--- config.mk ---
export PLATFORM = asap7
export DESIGN_NAME = volume_recorder
export DESIGN_NICKNAME = d
export VERILOG_FILES = /design/src/rtl/volume_recorder.sv
export SDC_FILE = /design/constraint.sdc
export NUM_CORES = 1
export LEC_CHECK = 0
export ABC_CLOCK_PERIOD_IN_PS = 365
export BUFFER_PORTS_ARGS = -buffer_cell BUFx2_ASAP7_75t_R
export CORE_ASPECT_RATIO = 1.2
export CORE_MARGIN = 1.2
export CORE_UTILIZATION = 35
export CORNER = TC
export CTS_CLUSTER_SIZE = 24
export DETAILED_ROUTE_END_ITERATION = 7
export GPL_TIMING_DRIVEN = 0
export PLACE_DENSITY = 0.61
export SLEW_MARGIN = 15
export SYNTH_ARGS = -nofsm -noshare
export SYNTH_HDL_FRONTEND = slang
export SYNTH_SLANG_ARGS = --single-unit
--- constraint.sdc ---
# times in ps, capacitances in fF
create_clock -name clk -period 365 [get_ports clk]
set_input_delay 0 -clock clk [delete_from_list [all_inputs] [get_ports clk]]
set_output_delay 0 -clock clk [all_outputs]
set_load 0.5 [all_outputs]
--- src/rtl/volume_recorder.sv ---
// Microphone volume history recorder: samples volume every SAMPLE_DIV cycles
// into a 16-entry newest-first history while the record button is held.
module volume_recorder #(
    parameter int unsigned SAMPLE_DIV = 4,
    parameter int unsigned DEPTH      = 16
) (
    input  logic       clk,
    input  logic       rst_n,
    input  logic       start,
    input  logic       abort,
    input  logic [4:0] volume,
    input  logic [3:0] rd_idx,
    output logic [4:0] rd_data,
    output logic [4:0] count,
    output logic [4:0] peak,
    output logic       busy,
    output logic       done,
    output logic [1:0] state
);

    localparam int unsigned VOL_W = 5;
    localparam int unsigned CNT_W = 5;
    localparam int unsigned DIV_W = 16;

    typedef enum logic [1:0] {
        IDLE   = 2'd0,
        CLEAR  = 2'd1,
        RECORD = 2'd2,
        HOLD   = 2'd3
    } state_t;

    state_t             state_r;
    state_t             state_nxt;
    logic               start_q;
    logic [DIV_W-1:0]   div;
    logic [VOL_W-1:0]   entries [DEPTH];
    logic               start_rise;
    logic               tick;

    assign start_rise = start & ~start_q;
    assign tick       = (state_r == RECORD) && (div == DIV_W'(SAMPLE_DIV - 1));

    // State register
    always_ff @(posedge clk or negedge rst_n) begin
        if (!rst_n) begin
            state_r <= IDLE;
        end else begin
            state_r <= state_nxt;
        end
    end

    // Next-state logic; abort overrides every other transition
    always_comb begin
        state_nxt = state_r;
        case (state_r)
            IDLE:   if (start_rise) state_nxt = CLEAR;
            CLEAR:  state_nxt = RECORD;
            RECORD: if (!start || (tick && count == CNT_W'(DEPTH - 1))) state_nxt = HOLD;
            HOLD:   if (start_rise) state_nxt = CLEAR;
            default: state_nxt = IDLE;
        endcase
        if (abort) begin
            state_nxt = IDLE;
        end
    end

    // History buffer, sample count, peak and sample divider
    always_ff @(posedge clk or negedge rst_n) begin
        if (!rst_n) begin
            start_q <= 1'b0;
            div     <= '0;
            count   <= '0;
            peak    <= '0;
            for (int i = 0; i < int'(DEPTH); i++) begin
                entries[i] <= '0;
            end
        end else begin
            start_q <= start;
            if (abort) begin
                div <= '0;
            end else begin
                case (state_r)
                    CLEAR: begin
                        div   <= '0;
                        count <= '0;
                        peak  <= '0;
                        for (int i = 0; i < int'(DEPTH); i++) begin
                            entries[i] <= '0;
                        end
                    end
                    RECORD: begin
                        if (tick) begin
                            div        <= '0;
                            entries[0] <= volume;
                            for (int i = 1; i < int'(DEPTH); i++) begin
                                entries[i] <= entries[i-1];
                            end
                            if (count != CNT_W'(DEPTH)) begin
                                count <= count + CNT_W'(1);
                            end
                            if (volume > peak) begin
                                peak <= volume;
                            end
                        end else begin
                            div <= div + DIV_W'(1);
                        end
                    end
                    default: div <= '0;
                endcase
            end
        end
    end

    assign rd_data = entries[rd_idx];
    assign busy    = (state_r == CLEAR) || (state_r == RECORD);
    assign done    = (state_r == HOLD);
    assign state   = state_r;

endmodule
Word level (Yosys, flattened, before mapping)
Cells that the tools add are included.
{ "totals": {"in_bits": 13, "ff_bits": 109, "output_inout_bits": 19} }
{ "op_classes": {"order_cmp": 2, "addsub": 2, "bitwise": 4, "reduce_logical": 12, "n_mux": 18, "eq_ne": 11} }
{ "op_table": {"columns": ["operator", "count"], "rows": [
  ["$pmux W80 S2", 1],
  ["$mux W80", 1],
  ["$mux W16", 3],
  ["$mux W5", 6],
  ["$bmux W5 S4", 1],
  ["$pmux W5 S2", 2],
  ["$add A16 B1 Y16 const B", 1],
  ["$eq A16 B2 Y1 const B", 1],
  ["$reduce_and A4 Y1", 2],
  ["$mux W2", 3],
  ["$pmux W2 S3", 1],
  ["$add A5 B1 Y5 const B", 1],
  ["$eq A5 B4 Y1 const B", 1],
  ["$ge A5 B5 Y1 const B", 1],
  ["$gt A5 B5 Y1", 1],
  ["$ne A5 B5 Y1 const B", 1],
  ["$not A4 Y5", 1],
  ["$eq A2 B2 Y1 const B", 2],
  ["$ne A2 B1 Y1 const B", 2],
  ["$ne A3 B1 Y1 const B", 1],
  ["$ne A3 B2 Y1 const B", 1],
  ["$reduce_and A3 Y1", 1],
  ["$eq A2 B1 Y1 const B", 1],
  ["$logic_and A1 B1 Y1", 2],
  ["9 further kinds", 11]
]} }

Logic depth before layout (Yosys ltp)
{ "logic_depth": {"word_depth": 7, "ltp_mapped": 7, "depth_no_buf": 5} }

Worst setup path after synthesis
No wires, ideal clock.
{ "synth_timing": {"path_type": "register to register", "start": "register div[0]", "end": "register div[15]", "stages_incl_launch_ff": 6, "t_arrival_ps": 317.1, "t_required_ps": 346.5, "path_slack_ps": 29.4, "setup_ps": 18.5, "synth_period_minus_slack_ps": 335.6, "cell_sequence": "DFFASRHQNx1 > OR5x1 > OR5x1 > OR5x1 > XOR2x2 > AND2x4"} }
{ "synth_via": {"elab_chain_cells": 5, "word_cells_on_any_way": 6, "classes_between": "add/sub (1); eq/ne (1); mux (3); reduce/logical (1)"} }
{ "synth_rtl": {"columns": ["item", "line_no", "rtl"], "rows": [
  ["start: declaration", "35", "logic [DIV_W-1:0] div;"],
  ["start signal: assignment", "105", "div <= div + DIV_W'(1);"],
  ["parallel branches: the longest is 2 deep, another holds $add A16 B1 Y16", null, null],
  ["$mux W16 *", "92", "if (tick) begin"],
  ["$mux W16 *", "82", "case (state_r)"],
  ["$mux W16 *", "79", "if (abort) begin"]
]} }
Mark *: on every way between the ends.
A chain may end at the register's enable or synchronous reset.

Worst setup path in the final report
Ends and elaborated chain as after synthesis.

==> impl_metrics.csv <==
group,metric,value,unit
finish,antenna_cells_inserted,0,
setup_path,critical_path.most_common_cell,"OR5x1_ASAP7_75t_R",
logic_synthesis,synthesis.area_per_instance,0.135,sq um
timing,report.final.hold_viol_count,0,
finish,syn_to_final_growth,18.2,%
logic_synthesis,synth_area_leaders,"DFFASRHQNx1_ASAP7_75t_R, AND4x1_ASAP7_75t_R, AO21x1_ASAP7_75t_R",
setup_path,critical_path_required,423,ps
clocking,cts_max_path_buffers,2,
timing,slew_at_the_pin_closest_to_its_max_slew_limit,201,ps
route,detail_route.first_pass.iterations,4,
clocking,cts_resized,0,
route,route.vias.total,6693,
logic_synthesis,synth.lib_cells_used.distinct,29,
finish,most-common-layout-cells,"BUFx2_ASAP7_75t_R, DFFASRHQNx1_ASAP7_75t_R, TIEHIx1_ASAP7_75t_R, INVx1_ASAP7_75t_R, AO21x1_ASAP7_75t_R",
route,wl_per_cell,2.07,um
placement,dpl.hpwl,1390,um
die,starting_utilization_of_the_core_area,0.358,
timing,timing.clock.skew,6.97,ps
timing,finalCritPeriodShare,0.975,
clocking,tritoncts_clock_tree,"built",
pwr,static-leakage-power,71.4,nW
timing,max_freq,2.81,GHz
logic_synthesis,synth.largest_area_cell,"DFFASRHQNx1_ASAP7_75t_R",
pwr,peak_supply_drop,3.48,mV
pwr,p_comb_frac,0.470,
grt,gr-usage-all-layers,0.0737,
die,dieHeight,19.7,um
timing,rsz0062_at_grt,"false",
pwr,switching_share,0.456,
grt,grt_pass1_vias,6012,
logic_synthesis,yosysSeqAreaShare,0.472,
pwr,total_power,1.03,mW
grt,grt_overflow_total,0,
route,post_drt_via_cell_ratio,6.95,
logic_synthesis,synth_top_area_frac,0.472,
die,design.core.area,244,sq um
pwr,power_switching,0.470,mW
setup_path,timing.critical_path.fanout_max,7,
setup_path,cp_slowest_stage_delay,87,ps
placement,finalWeightedCongestion,0.536,
grt,grt_pass1_wl,3140,um
timing,final.setup.tns,0,ps
die,die_w,16.8,um
clocking,cts_buffers,9,
route,route.detailed.drc,0,
pwr,share_seq_of_total_power,0.338,
setup_path,crit_chain,"OR5x1 > OR5x1 > OR5x1 > XOR2x2 > AND2x4",
die,ioPinCount,32,
timing,setup_viol,0,
logic_synthesis,yosysWarningCount,1,
logic_synthesis,syn_area,87.5,sq um
route,antenna_violating_nets_post_route,0,
pwr,p_per_area,9990,nW/um^2
finish,final_net_count,845,
timing,final_max_slew_viol_count,0,
setup_path,endpoint_kind,"register",
setup_path,worst_ep_arrival_time,414,ps
clocking,cts.root.buffer_cell,"BUFx4_ASAP7_75t_R",
pwr,clock_network_fraction_of_design_power,0.192,
route,dr.first_iter.drc_count,160,
min_path,hp-class,"primary input to register",
clocking,cts.clk_slew.worst_paths,34,ps
setup_path,cp_top_family,"simple AND/OR/NAND/NOR gates",
placement,numPortBuffers,30,
route,wl,2000,um
grt,grt_max_degree,43,
logic_synthesis,netlist_instances,646,
clocking,cts_htree_levels,3,
outcome,run_status,"completed",
timing,post-route-min-period,356,ps
die,design.die.area,332,sq um
flow_run,cap_viol_max_count,0,
setup_path,cp-start-kind,"register",
pwr,power.internal,0.562,mW
finish,post_route_cells_drive_above_1_share,0.246,
die,num_rows,63,
finish,num-fill-cells,1292,
setup_path,timing.critical_path.slowest_stage_cell,"DFFASRHQNx1_ASAP7_75t_R",
timing,worst_slew_margin_rel,0.371,
finish,layout_commonest_cell,"BUFx2_ASAP7_75t_R",
setup_path,worstSetupPathType,"register to register",
setup_path,timing.critical_path.buf_inv,0,
clocking,number_of_clock_sinks,109,
logic_synthesis,ys_seq_elements,109,
clocking,worst_skew_pair.late_latency,71,ps
path summary, 6_finish.rpt:
path                           start           to  slack (ps)  cells past startpoint
max in group asynchronous      rst_n  entries[17]         289                      5
hold / removal             volume[2]      peak[2]           4                      5
hold reg to reg             count[4]     count[4]          60                      1
setup reg to reg              div[0]      div[15]           9                      5
min in group asynchronous      rst_n  entries[69]          14                      6
setup / recovery              div[0]      div[15]           9                      5
tightest hold or removal path, delay by kind of cell:
family / cells / cell delay (ps)
buffers and inverters: 3 / 54
AO/OA/AOI/OAI: 1 / 25
AND/OR/NAND/NOR: 1 / 15
power by group through the flow:
| stage | sequential [mW] | combinational [mW] | clock, mW |
|---|---|---|---|
| after floorplan | 0.352 | 0.376 | 0 |
| after global placement | 0.357 | 0.471 | 0 |
| after detailed placement | 0.357 | 0.474 | 0 |
| after CTS | 0.349 | 0.483 | 0.201 |
| after global routing | 0.352 | 0.512 | 0.210 |
| final | 0.349 | 0.486 | 0.198 |
area by class of cell:
type / count / area [sq um] / area share
Buffer: 52 / 3.79 / 0.0367
Clock buffer: 10 / 1.12 / 0.0109
Clock inverter: 6 / 0.846 / 0.00818
Inverter: 98 / 4.29 / 0.0415
Multi-Input combinational cell: 386 / 38.0 / 0.368
Sequential cell: 109 / 41.3 / 0.400
Tap cell: 126 / 3.67 / 0.0355
Tie cell: 109 / 4.77 / 0.0461
Timing Repair Buffer: 67 / 5.58 / 0.0540
stage by stage:
step / util / cell area (sq um) / setup slack, ps / std cells / hold slack (ps)
floorplan: - / 92.2 / 29.4 / 754 / -21.2
global placement: 0.401 / 98.0 / 14.9 / 910 / 9.34
detailed placement: 0.404 / 98.8 / 15.8 / 912 / 9.32
CTS: 0.421 / 103 / 6.48 / 958 / 1.65
global route: 0.423 / 103 / 0.0418 / 963 / 0.925
finish: 0.423 / 103 / 9.13 / 963 / 3.96
sequential cells by signal (all words and copies together), names as in the netlist:
name	count
count	5
div	16
peak	5
start_q	1
entries	80
state	2
timing repair:
item / 4_1_cts / 5_1_grt
hold buffers: 30 / 1
setup buffers: 0 / 4
setup endpoints to repair: 0 / 4
hold endpoints to repair: 71 / 1
cells by family (layout without fill, tap and decap cells):
kind of cell | after synthesis | count (layout) | synth area share
adders and majority gates | 1 | 1 | 0.00150
xor gates and xnor gates | 4 | 4 | 0.00734
buffers and inverters | 150 | 233 | 0.0924
AOI/OAI and AO/OA | 157 | 157 | 0.184
other | 1 | 109 | 0.000500
and+or+nand+nor | 224 | 224 | 0.242
DFF | 109 | 109 | 0.472
synth_stat cells:
cell type                number
OR4x1_ASAP7_75t_R             5
OAI21x1_ASAP7_75t_R           3
AO221x1_ASAP7_75t_R           1
AOI21x1_ASAP7_75t_R           3
AND5x1_ASAP7_75t_R            2
OAI22x1_ASAP7_75t_R           4
AND2x2_ASAP7_75t_R           11
OA211x2_ASAP7_75t_R          45
AO21x1_ASAP7_75t_R           89
OR3x1_ASAP7_75t_R            26
NAND2x1_ASAP7_75t_R          59
MAJx2_ASAP7_75t_R             1
AND3x1_ASAP7_75t_R           22
OR5x1_ASAP7_75t_R             3
AO22x1_ASAP7_75t_R            2
OA22x2_ASAP7_75t_R            1
XOR2x2_ASAP7_75t_R            4
AND4x1_ASAP7_75t_R           86
BUFx2_ASAP7_75t_R            52
INVx1_ASAP7_75t_R            98
NOR2x1_ASAP7_75t_R            2
AOI211x1_ASAP7_75t_R          2
AO32x1_ASAP7_75t_R            5
OA21x2_ASAP7_75t_R            1
AOI221x1_ASAP7_75t_R          1
AND2x4_ASAP7_75t_R            1
OR2x2_ASAP7_75t_R             7
DFFASRHQNx1_ASAP7_75t_R     109
TIEHIx1_ASAP7_75t_R           1
layer usage:
metal | vias to the layer above | wire (um) | global-route usage
M7 | - | 0 | 0
M6 | 0 | 0 | 0
M5 | 0 | 31 | 0.0174
M4 | 26 | 135 | 0.0124
M3 | 309 | 1020 | 0.152
M2 | 3834 | 814 | 0.177
M1 | 2524 | - | -
Power figures use the tool's default switching activity.
